$ cat src/rtl/alu_writeback.sv
// alu_writeback: two-entry result buffer plus Zero/Parity/Odd flag register behind the ALU.
// Latency: accepted result visible on o_wb_* one cycle later; flags update at the accepting edge.
// Backpressure: o_in_ready drops only when both entries are full (registered count), independent of i_wb_ready.
// Optional forwarding lookup is built when ALU_WB_FWD_EN is defined; otherwise o_fwd_hit/o_fwd_data are 0.
module alu_writeback #(
  parameter int W  = 8,
  parameter int RA = 3
) (
  input  logic          i_clk,
  input  logic          i_reset_n,
  input  logic          i_in_valid,
  output logic          o_in_ready,
  input  logic [W-1:0]  i_alu_out,
  input  logic [RA-1:0] i_dst_addr,
  input  logic          i_reg_we,
  input  logic          i_flag_we,
  input  logic          i_flush,
  output logic          o_wb_valid,
  input  logic          i_wb_ready,
  output logic [RA-1:0] o_wb_addr,
  output logic [W-1:0]  o_wb_data,
  output logic          o_zero_flag,
  output logic          o_parity_flag,
  output logic          o_odd_flag,
  input  logic [RA-1:0] i_query_addr,
  output logic          o_fwd_hit,
  output logic [W-1:0]  o_fwd_data
);

  logic [1:0]    r_count;
  logic          r_head;
  logic          r_tail;
  logic [RA-1:0] r_addr [2];
  logic [W-1:0]  r_data [2];

  logic w_accept;
  logic w_enq;
  logic w_deq;

  // Ready and writeback outputs come straight from state; only reset gates ready combinationally.
  assign o_in_ready = i_reset_n && (r_count != 2'd2);
  assign o_wb_valid = (r_count != 2'd0);
  assign o_wb_addr  = o_wb_valid ? r_addr[r_head] : '0;
  assign o_wb_data  = o_wb_valid ? r_data[r_head] : '0;

  // A flush cycle swallows the input entirely; RegWe=0 results are consumed but never stored.
  assign w_accept = i_in_valid && o_in_ready && !i_flush;
  assign w_enq    = w_accept && i_reg_we;
  assign w_deq    = o_wb_valid && i_wb_ready;

  // Pointer and occupancy tracking; flush empties the buffer after any same-cycle dequeue completes.
  always_ff @(posedge i_clk) begin
    if (!i_reset_n) begin
      r_count <= 2'd0;
      r_head  <= 1'b0;
      r_tail  <= 1'b0;
    end else if (i_flush) begin
      r_count <= 2'd0;
      r_head  <= 1'b0;
      r_tail  <= 1'b0;
    end else begin
      if (w_enq) r_tail <= ~r_tail;
      if (w_deq) r_head <= ~r_head;
      case ({w_enq, w_deq})
        2'b10:   r_count <= r_count + 2'd1;
        2'b01:   r_count <= r_count - 2'd1;
        default: r_count <= r_count;
      endcase
    end
  end

  // Entry storage written at the tail slot on enqueue.
  always_ff @(posedge i_clk) begin
    if (!i_reset_n) begin
      for (int i = 0; i < 2; i++) begin
        r_addr[i] <= '0;
        r_data[i] <= '0;
      end
    end else if (w_enq) begin
      r_addr[r_tail] <= i_dst_addr;
      r_data[r_tail] <= i_alu_out;
    end
  end

  // Architectural flags load from any accepted FlagWe result, stored or not.
  always_ff @(posedge i_clk) begin
    if (!i_reset_n) begin
      o_zero_flag   <= 1'b0;
      o_parity_flag <= 1'b0;
      o_odd_flag    <= 1'b0;
    end else if (w_accept && i_flag_we) begin
      o_zero_flag   <= (i_alu_out == '0);
      o_parity_flag <= ^i_alu_out;
      o_odd_flag    <= i_alu_out[0];
    end
  end

`ifdef ALU_WB_FWD_EN
  logic w_newest;
  logic w_oldest;
  assign w_newest = ~r_tail;
  assign w_oldest = r_tail;

  // Lookup over stored entries; the newest slot is evaluated last so it wins on a double match.
  always_comb begin
    o_fwd_hit  = 1'b0;
    o_fwd_data = '0;
    if ((r_count == 2'd2) && (r_addr[w_oldest] == i_query_addr)) begin
      o_fwd_hit  = 1'b1;
      o_fwd_data = r_data[w_oldest];
    end
    if ((r_count != 2'd0) && (r_addr[w_newest] == i_query_addr)) begin
      o_fwd_hit  = 1'b1;
      o_fwd_data = r_data[w_newest];
    end
  end
`else
  logic w_unused_query;
  assign w_unused_query = ^i_query_addr;
  assign o_fwd_hit      = 1'b0;
  assign o_fwd_data     = '0;
`endif

endmodule

$ cat config.mk
export PLATFORM = ihp-sg13g2
export DESIGN_NAME = alu_writeback
export DESIGN_NICKNAME = d
export VERILOG_FILES = /design/src/rtl/alu_writeback.sv
export SDC_FILE = /design/constraint.sdc
export NUM_CORES = 1
export LEC_CHECK = 0
export BUFFER_PORTS_ARGS = -buffer_cell sg13g2_buf_2
export CAP_MARGIN = 20
export CORE_MARGIN = 22
export CORE_UTILIZATION = 35
export CTS_CLUSTER_DIAMETER = 30
export DETAILED_ROUTE_END_ITERATION = 12
export MAX_ROUTING_LAYER = Metal4
export PLACE_DENSITY_LB_ADDON = 0.3
export SYNTH_ARGS = -nofsm -noshare
export SYNTH_HDL_FRONTEND = slang
export SYNTH_SLANG_ARGS = --single-unit
$ cat constraint.sdc
create_clock -name i_clk -period 1.68 [get_ports i_clk]
set_input_delay 0.252 -clock i_clk [delete_from_list [all_inputs] [get_ports i_clk]]
set_output_delay 0.252 -clock i_clk [all_outputs]
set_load 0.01 [all_outputs]
==> results of run 1 <==
## per-layer routing
layer	part of all wire	up-vias	track usage	wire, microns
Metal1	-	769	-	-
Metal5	0	-	-	0
Metal2	0.56	556	0.117	3130
Metal4	0.0068	0	0	38
Metal3	0.43	2	0.0693	2420
## cells by family (layout without fill, tap and decap cells)
family	after synthesis	after routing	share of synthesized area
simple gates	90	90	0.250
compound gates	41	41	0.125
flops	30	30	0.495
buf+inv	25	63	0.0685
xor+xnor	9	9	0.0440
other cells	2	39	0.00489
mux	2	2	0.0122
## worst max-delay path, delay by kind of cell, from the launching register on
kind	cells	cell delay [ns]
and+or+nand+nor	1	0.33
buffers and inverters	2	0.31
DFF	1	0.22
AOI/OAI and AO/OA	1	0.06
## per-stage QoR
| stage | total power [mW] | util |
|---|---|---|
| after global placement | 1.09 | 0.416 |
| after detailed placement | 1.09 | 0.416 |
| after floorplan | 1.06 | - |
| after CTS | 1.46 | 0.433 |
| after global routing | 1.51 | 0.433 |
| final | 1.45 | 0.433 |
## power by group
| part | switching [mW] | internal (mW) | total (mW) |
|---|---|---|---|
| Combinational | 0.0576 | 0.0355 | 0.0931 |
| Sequential | 0.00445 | 0.981 | 0.986 |
| Clock | 0.172 | 0.199 | 0.371 |
| Total | 0.234 | 1.22 | 1.45 |
## flip-flops by register name (all words and copies together), names as in the netlist, named ones only
register       count
r_data            16
r_head             1
o_odd_flag         1
r_tail             1
o_parity_flag      1
o_zero_flag        1
r_addr             6
r_count            2
## final timing paths
path / startpoint / end
setup / recovery: r_count[1]$_SDFFE_PP0P_ / o_wb_data[6]
setup reg to reg: r_count[1]$_SDFFE_PP0P_ / r_data[0][2]$_SDFFCE_PN0P_
hold reg to reg: r_data[0][6]$_SDFFCE_PN0P_ / r_data[0][6]$_SDFFCE_PN0P_
hold / removal: i_dst_addr[1] / r_addr[1][1]$_SDFFCE_PN0P_
## cells in the mapped netlist
master | n | area [sq um]
buf_4 | 1 | 14.5
dfrbpq_1 | 30 | 1470
nor3_1 | 2 | 18.1
nand2_1 | 57 | 414
o21ai_1 | 26 | 236
nor2b_2 | 1 | 12.7
and2_1 | 2 | 18.1
inv_1 | 5 | 27.2
tiehi | 1 | 7.26
buf_2 | 4 | 36.3
nor3_2 | 1 | 16.3
a21oi_1 | 15 | 136
nor2b_1 | 1 | 9.07
nand3_1 | 1 | 9.07
nor4_2 | 2 | 43.5
mux2_1 | 2 | 36.3
buf_8 | 1 | 23.6
nand2_2 | 1 | 10.9
nor4_1 | 2 | 21.8
buf_1 | 14 | 102
nand2b_1 | 13 | 118
xnor2_1 | 9 | 131
tielo | 1 | 7.26
nor2_1 | 7 | 50.8
## layout make-up
class	count	area, sq um	area share
Sequential cell	30	1470	0.408
Multi-Input combinational cell	142	1280	0.355
Timing Repair Buffer	47	401	0.111
Tie cell	39	283	0.0785
Clock buffer	9	131	0.0363
Inverter	5	27.2	0.00755
Clock inverter	2	10.9	0.00302
==> metrics.yaml, run 1 <==
die_area_sq_um: 18500
hpwl_microns: 4450
drv_fanout: 0
grt_pass1_vias: 1442
fin_crit_sh: 0.828
overflow: 0
slew_viol_final: 0
tns_ns: 0
rr_worst_depth: 5
fp.dieW_microns: 136
critical_path_class: "reg -> out"
drv_cap: 0
stdcell_count: 274
yosys_warnings: 1
power_leakage_nw: 301
antenna_found_initial: 0
portBuffers: 33
pre_cts_slack_ns: 0.353
finalSetupViolations: 0
crit_fanout: 8
hold_viol: 0
rsz0062_at_grt: "false"
ys_ff_latch: 30
worstSetupStartpointType: "flip-flop"
grt_max_degree: 9
postCtsHoldBufs: 0
power_density_nw_per_um2: 402
timing.fmax_mhz: 719
rows: 24
critPathMaxStageDelay_ns: 0.33
crit_path_end_kind: "output pin"
core_sq_um: 8320
layout_min_cycle_time_ns: 1.39
r2r_slack_ns: 0.49
clk_latency_ns: 0.22
ant_nets: 0
tightest_slew_ns: 0.397
cpMaxStageDelayCell: "nor2_1"
crit_required_ns: 1.43
finClkSkew_ns: 0.00434
critPathArrivalTime_ns: 1.14
status: "completed"
hp-class: "in -> reg"
antenna_cells: 0
drt_pass1_iterations: 4
initial_core_util: 0.357
grt_pass1_wl_microns: 8910
n_fill_cell: 548
drt-vias-per-instance: 4.84
cts_tree: "built"
holdWs_ns: 0.196
avgSynthCellArea_sq_um: 14.9
dp.cells: 263
wirelength_microns: 5590
yosysSeqAreaShare: 0.495
clockBufferDepth: 2
vdd_drop_max_v: 0.00366
clk_pin_slew_ns: 0.04
drt_iter0_drc: 42
relSlewSlack: 0.842
wire_per_inst_microns: 20.4
clkSinkCount: 30
min_path_cells: 3
final_cell_area_sq_um: 3600
layout_commonest_cell: "nand2_1"
cts-resized-gates: 0
final_cell_mix: "57 x nand2_1, 33 x buf_2, 30 x dfrbpq_1, 30 x tiehi, 26 x o21ai_1"
synth_cells: 199
gp_congestion: 0.605
syn2layout_area_growth_pct: 21.4
ys_types: 24
fp.dieH_microns: 136
post-cts-setup-buffer-count: 0
placed_cell_area_sq_um: 3460
cts.htree.levels: 3
worst_slack_ns: 0.290
nets: 295
syn-cell-area_sq_um: 2970
drc: 0
path_cells: "nor2_1 > buf_1 > a21oi_1 > buf_2"
vias: 1327
numCtsBuffers: 9
drive_gt1_frac: 0.172
taps: 0
io_pins: 46
cts_root_buf: "buf_4"
track_usage: 0.0629
(Power assumes the default switching activity.)
==> run 2: changes to the inputs <==
==> constraint.sdc (replaced) <==
create_clock -name i_clk -period 1.35 [get_ports i_clk]
set_input_delay 0.2025 -clock i_clk [delete_from_list [all_inputs] [get_ports i_clk]]
set_output_delay 0.2025 -clock i_clk [all_outputs]
set_load 0.01 [all_outputs]
==> run 2 against run 1 <==
Worst setup slack got worse by 0.14 ns. First-iteration DRC count shrank 4.8%. Clock skew about the same. Via count decreased by 1.7%. Critical path depth unchanged. Count of clock-buffer cells in the layout unchanged. Critical endpoint unchanged.
==> metrics.yaml, run 2 (synthesis results as in run 1) <==
status: "completed"
min_from: "i_dst_addr[0]"
r2r_start: "r_count[1]$_SDFFE_PP0P_"
clk_latency_ns: 0.22  # about the same
fin_crit_sh: 0.892
tns_ns: 0  # unchanged
post-cts-setup-buffer-count: 0  # unchanged
vias: 1305  # -1.7%
hpwl_microns: 4440  # -0.29%
syn2layout_area_growth_pct: 22.4
antenna_found_initial: 0  # unchanged
worstSetupStartpoint: "r_count[1]$_SDFFE_PP0P_"
power_leakage_nw: 302  # +0.23%
rsz0062_at_grt: "false"
drv_fanout: 0  # unchanged
grt_pass1_vias: 1412  # -2.1%
postCtsHoldBufs: 0  # unchanged
grt_max_degree: 9  # unchanged
r2r_slack_ns: 0.25  # -0.24 ns
cpMaxStageDelayCell: "dfrbpq_1"
numCtsBuffers: 9  # unchanged
rr_worst_depth: 5  # unchanged
relSlewSlack: 0.882  # +0.0403
clkSinkCount: 30  # unchanged
crit_fanout: 6  # -2
die_area_sq_um: 18500  # unchanged
layout_min_cycle_time_ns: 1.20
nets: 298  # +1.0%
timing.fmax_mhz: 830
rows: 24  # unchanged
drt_iter0_drc: 40  # -4.8%
finalSetupViolations: 0  # unchanged
routed-wl-metal3_microns: 2400  # -0.83%
path_cells: "nor2_1 > buf_1 > a21oi_1 > buf_2"
holdWs_ns: 0.148  # -0.0476 ns
drt-vias-per-instance: 4.71  # -2.7%
route.metal4.wl_microns: 20  # -47%
io_pins: 46  # unchanged
r2r-end: "r_data[1][4]$_SDFFCE_PN0P_"
dp.cells: 266  # +1.1%
fp.dieW_microns: 136  # unchanged
critPathMaxStageDelay_ns: 0.22  # -0.11 ns
drc: 0  # unchanged
slew_viol_final: 0  # unchanged
cts.htree.levels: 3  # unchanged
taps: 0  # unchanged
fp.dieH_microns: 136  # unchanged
drt_pass1_iterations: 4  # unchanged
placed_cell_area_sq_um: 3490  # +0.84%
hp-class: "in -> reg"
crit_cells: 4  # unchanged
antenna_cells: 0  # unchanged
cts_tree: "built"
cts-resized-gates: 0  # unchanged
wirelength_microns: 5520  # -1.2%
worstSetupStartpointType: "flip-flop"
critPathArrivalTime_ns: 1.00  # -0.14 ns
clockBufferDepth: 2  # unchanged
critPathBufInv: 2  # unchanged
cts_root_buf: "buf_4"
wire_per_inst_microns: 19.9  # -2.3%
final_cell_mix: "57 x nand2_1, 37 x buf_2, 30 x dfrbpq_1, 30 x tiehi, 26 x o21ai_1"
tightest_slew_ns: 0.296  # -0.101 ns
track_usage: 0.0611  # -0.00181
finClkSkew_ns: 0.00441  # +0.0000749 ns
final_cell_area_sq_um: 3630  # +0.81%
layout_commonest_cell: "nand2_1"
initial_core_util: 0.357  # unchanged
critical_path_class: "reg -> out"
portBuffers: 33  # unchanged
core_sq_um: 8320  # unchanged
power_mw: 1.80  # +24%
ant_nets: 0  # unchanged
overflow: 0  # unchanged
critical-path-top-delay-family: "buffers and inverters"
clk_pin_slew_ns: 0.04  # about the same
drive_gt1_frac: 0.184  # +0.0126
top_regs: "r_data (16), r_addr (6), r_count (2)"
power_density_nw_per_um2: 495  # +23%
hold_viol: 0  # unchanged
largest_reg_flops: 16  # unchanged
stdcell_count: 277  # +1.1%
max_flop_register: "r_data"
cp-endpoint: "o_wb_data[6]"
crit_path_end_kind: "output pin"
wl_metal2_microns: 3100  # -0.93%
drv_cap: 0  # unchanged
gp_congestion: 0.606  # +0.13%
grt_pass1_wl_microns: 8500  # -4.6%
vdd_drop_max_v: 0.00325  # -11%
crit_required_ns: 1.15  # -0.28 ns
highest_layer: "Metal4"
[run 2: cell types whose count changed in the layout (fill, tap and decap cells not counted)]
cell,previous run,this run
buf_2,33,37
buf_1,14,13
[run 2: worst min-delay path by stage]
stage / end / slack, ns / cells past startpoint
floorplan: r_data[1][6]$_SDFFCE_PN0P_ / 0.27 / 2
global placement: r_data[0][4]$_SDFFCE_PN0P_ / 0.28 / 2
detailed placement: r_data[0][3]$_SDFFCE_PN0P_ / 0.29 / 2
CTS: r_addr[0][0]$_SDFFCE_PN0P_ / 0.14 / 3
global route: r_addr[0][2]$_SDFFCE_PN0P_ / 0.14 / 3
finish: r_addr[0][0]$_SDFFCE_PN0P_ / 0.15 / 3
[run 2: final cells by class]
| class | count | area [sq um] |
|---|---|---|
| fill | 544 | 4680 |
| sequential | 30 | 1470 |
| multi-input combinational | 142 | 1280 |
| timing repair buffer | 50 | 430 |
| tie | 39 | 283 |
| clock buffer | 9 | 131 |
| inverter | 5 | 27.2 |
| clock inverter | 2 | 10.9 |
[run 2: metrics by stage]
stage                     utilization  setup slack, ns
after global routing            0.437           0.0158
after global placement          0.420            0.176
after floorplan                     -            0.428
final                           0.437            0.146
after detailed placement        0.420            0.165
after CTS                       0.437            0.123
[run 2: where the power goes]
| group | switching [mW] | internal, mW |
|---|---|---|
| Sequential | 0.00581 | 1.22 |
| Combinational | 0.0710 | 0.0451 |
| Clock | 0.209 | 0.247 |
[run 2: worst min-delay path: stages]
cell	delay [ns]
buf_2	0.06
nand2_1	0.03
o21ai_1	0.04
[run 2: routing by layer]
metal,vias up,GRT usage
Metal3,2,0.0701
Metal1,775,-
Metal4,0,0
Metal5,-,-
Metal2,528,0.110
==> run 3: changes to the inputs <==
--- a/config.mk
+++ b/config.mk
@@ -7,6 +7,7 @@
 export LEC_CHECK = 0
 export BUFFER_PORTS_ARGS = -buffer_cell sg13g2_buf_2
 export CAP_MARGIN = 20
+export CORE_ASPECT_RATIO = 2
 export CORE_MARGIN = 22
 export CORE_UTILIZATION = 35
 export CTS_CLUSTER_DIAMETER = 30
==> constraint.sdc (replaced) <==
create_clock -name i_clk -period 1.35 [get_ports i_clk]
set_input_delay 0.2025 -clock i_clk [delete_from_list [all_inputs] [get_ports i_clk]]
set_output_delay 0.2025 -clock i_clk [all_outputs]
set_load 0.02 [all_outputs]
==> run 3 against run 2 <==
Worst setup slack better by 0.085 ns. Cell count is 0.36% higher. Sequential power hardly changed. Sequential cell count stayed put. Maximum frequency is 7.6% higher. Clock power is 1% lower. Final area is 0.95% higher. Sequential share of layout area is 0.38 points lower. Hold slack better by 0.0040 ns. Clock skew hardly changed. Critical path type unchanged.
==> metrics.yaml, run 3 (synthesis results as in run 1) <==
antenna_found_initial: 0  # unchanged
finalSetupViolations: 0  # unchanged
clk_pin_slew_ns: 0.04  # about the same
core_sq_um: 8330  # +0.13%
clkSinkCount: 30  # unchanged
drv_fanout: 0  # unchanged
portBuffers: 33  # unchanged
fp.dieH_microns: 174  # +28%
r2r_slack_ns: 0.24  # about the same
crit_path_end_kind: "output pin"
grt_pass1_vias: 1417  # +0.35%
holdWs_ns: 0.152  # +0.00403 ns
timing.fmax_mhz: 893  # +7.6%
postCtsHoldBufs: 0  # unchanged
min_path_cells: 3  # unchanged
largest_reg_flops: 16  # unchanged
min_from: "i_dst_addr[1]"
track_usage: 0.0613  # +0.000238
r2r-end: "r_data[0][4]$_SDFFCE_PN0P_"
crit_required_ns: 1.15  # about the same
dp.cells: 267  # +0.38%
critPathArrivalTime_ns: 0.92  # -0.08 ns
fp.dieW_microns: 109  # -20%
power_leakage_nw: 298  # -1.2%
r2r_start: "r_count[1]$_SDFFE_PP0P_"
multiInputGateArea_sq_um: 1280  # unchanged
slew_viol_final: 0  # unchanged
critPathBufInv: 2  # unchanged
cts_tree: "built"
grt_pass1_wl_microns: 8730  # +2.7%
cpMaxStageDelayCell: "dfrbpq_1"
max_flop_register: "r_data"
final_cell_area_sq_um: 3670  # +0.95%
top_regs: "r_data (16), r_addr (6), r_count (2)"
fin_crit_sh: 0.829  # -0.0628
nets: 299  # +0.34%
drt-vias-per-instance: 4.86  # +3.2%
tns_ns: 0  # unchanged
clk_latency_ns: 0.21  # about the same
hold_viol: 0  # unchanged
ant_nets: 0  # unchanged
drc: 0  # unchanged
hp-class: "in -> reg"
stdcell_count: 278  # +0.36%
overflow: 0  # unchanged
cts_root_buf: "buf_4"
holdPathEnd: "r_addr[0][1]$_SDFFCE_PN0P_"
finClkSkew_ns: 0.00405  # -0.000361 ns
critical_path_class: "reg -> out"
power_density_nw_per_um2: 492  # -0.65%
syn2layout_area_growth_pct: 23.5
hpwl_microns: 4550  # +2.5%
cts.htree.levels: 3  # unchanged
vdd_drop_max_v: 0.00529  # +63%
wire_per_inst_microns: 19.8  # -0.61%
drt_iter0_drc: 36  # -10%
rsz0062_at_grt: "false"
drive_gt1_frac: 0.180  # -0.00426
taps: 0  # unchanged
n_fill_cell: 545  # +0.18%
clockBufferDepth: 2  # unchanged
final_cell_mix: "57 x nand2_1, 34 x buf_2, 30 x dfrbpq_1, 30 x tiehi, 26 x o21ai_1"
status: "completed"
gp_congestion: 0.642  # +6.0%
seq_area_sq_um: 1470  # unchanged
critPathMaxStageDelay_ns: 0.23  # about the same
placed_cell_area_sq_um: 3530  # +0.99%
tightest_slew_ns: 0.374  # +0.0781 ns
rr_worst_depth: 5  # unchanged
layout_min_cycle_time_ns: 1.12  # -0.0847 ns
rows: 34  # +42%
initial_core_util: 0.356  # -0.000467
numCtsBuffers: 9  # unchanged
antenna_cells: 0  # unchanged
grt_max_degree: 9  # unchanged
cts-resized-gates: 0  # unchanged
worstSetupStartpointType: "flip-flop"
path_cells: "buf_1 > nand2b_1 > a21oi_1 > buf_2"
io_pins: 46  # unchanged
crit_fanout: 8  # +2
critical-path-top-delay-family: "buffers and inverters"
post-cts-setup-buffer-count: 0  # unchanged
wirelength_microns: 5510  # -0.25%
vias: 1352  # +3.6%
layout_commonest_cell: "nand2_1"
die_area_sq_um: 19000  # +2.7%
drt_pass1_iterations: 4  # unchanged
drv_cap: 0  # unchanged
relSlewSlack: 0.851  # -0.0311
run 3: power breakdown:
group / switching [mW] / internal, mW
registers: 0.00567 / 1.22
logic: 0.0796 / 0.0476
clock network: 0.203 / 0.247
total: 0.288 / 1.52
run 3: worst max path at each step:
| stage | endpoint | slack [ns] | depth (start not counted) |
|---|---|---|---|
| 5_1_grt | o_wb_data[4] | 0.12 | 4 |
| 3_3_place_gp | r_data[0][7]$_SDFFCE_PN0P_ | 0.12 | 6 |
| 4_1_cts | o_wb_data[7] | 0.20 | 4 |
| 2_1_floorplan | o_odd_flag$_SDFFE_PN0P_ | 0.43 | 6 |
| 3_5_place_dp | r_data[0][4]$_SDFFCE_PN0P_ | 0.13 | 6 |
| 6_report | o_wb_data[6] | 0.23 | 4 |
run 3: tightest hold or removal path: cells and delay by family:
family | cells | cell delay [ns]
buffers and inverters | 1 | 0.06
AND/OR/NAND/NOR | 1 | 0.03
AO/OA/AOI/OAI | 1 | 0.04
run 3: layer usage:
layer	GRT usage	routed length (microns)	share of wire
Metal2	0.125	3290	0.60
Metal3	0.0592	2150	0.39
Metal4	0	75	0.014
Metal5	-	0	0
run 3: metrics by stage:
stage	util	total power, mW	setup WS, ns
floorplan	-	1.32	0.428
global placement	0.423	1.36	0.117
detailed placement	0.423	1.37	0.128
CTS	0.440	1.82	0.199
global route	0.440	1.88	0.121
finish	0.440	1.80	0.230
run 3: final cells by class:
class	instances	area share
clock buffer	9	0.0356
tie	39	0.0772
inverter	5	0.00742
sequential	30	0.401
timing repair buffer	51	0.127
multi-input combinational	142	0.349
clock inverter	2	0.00297
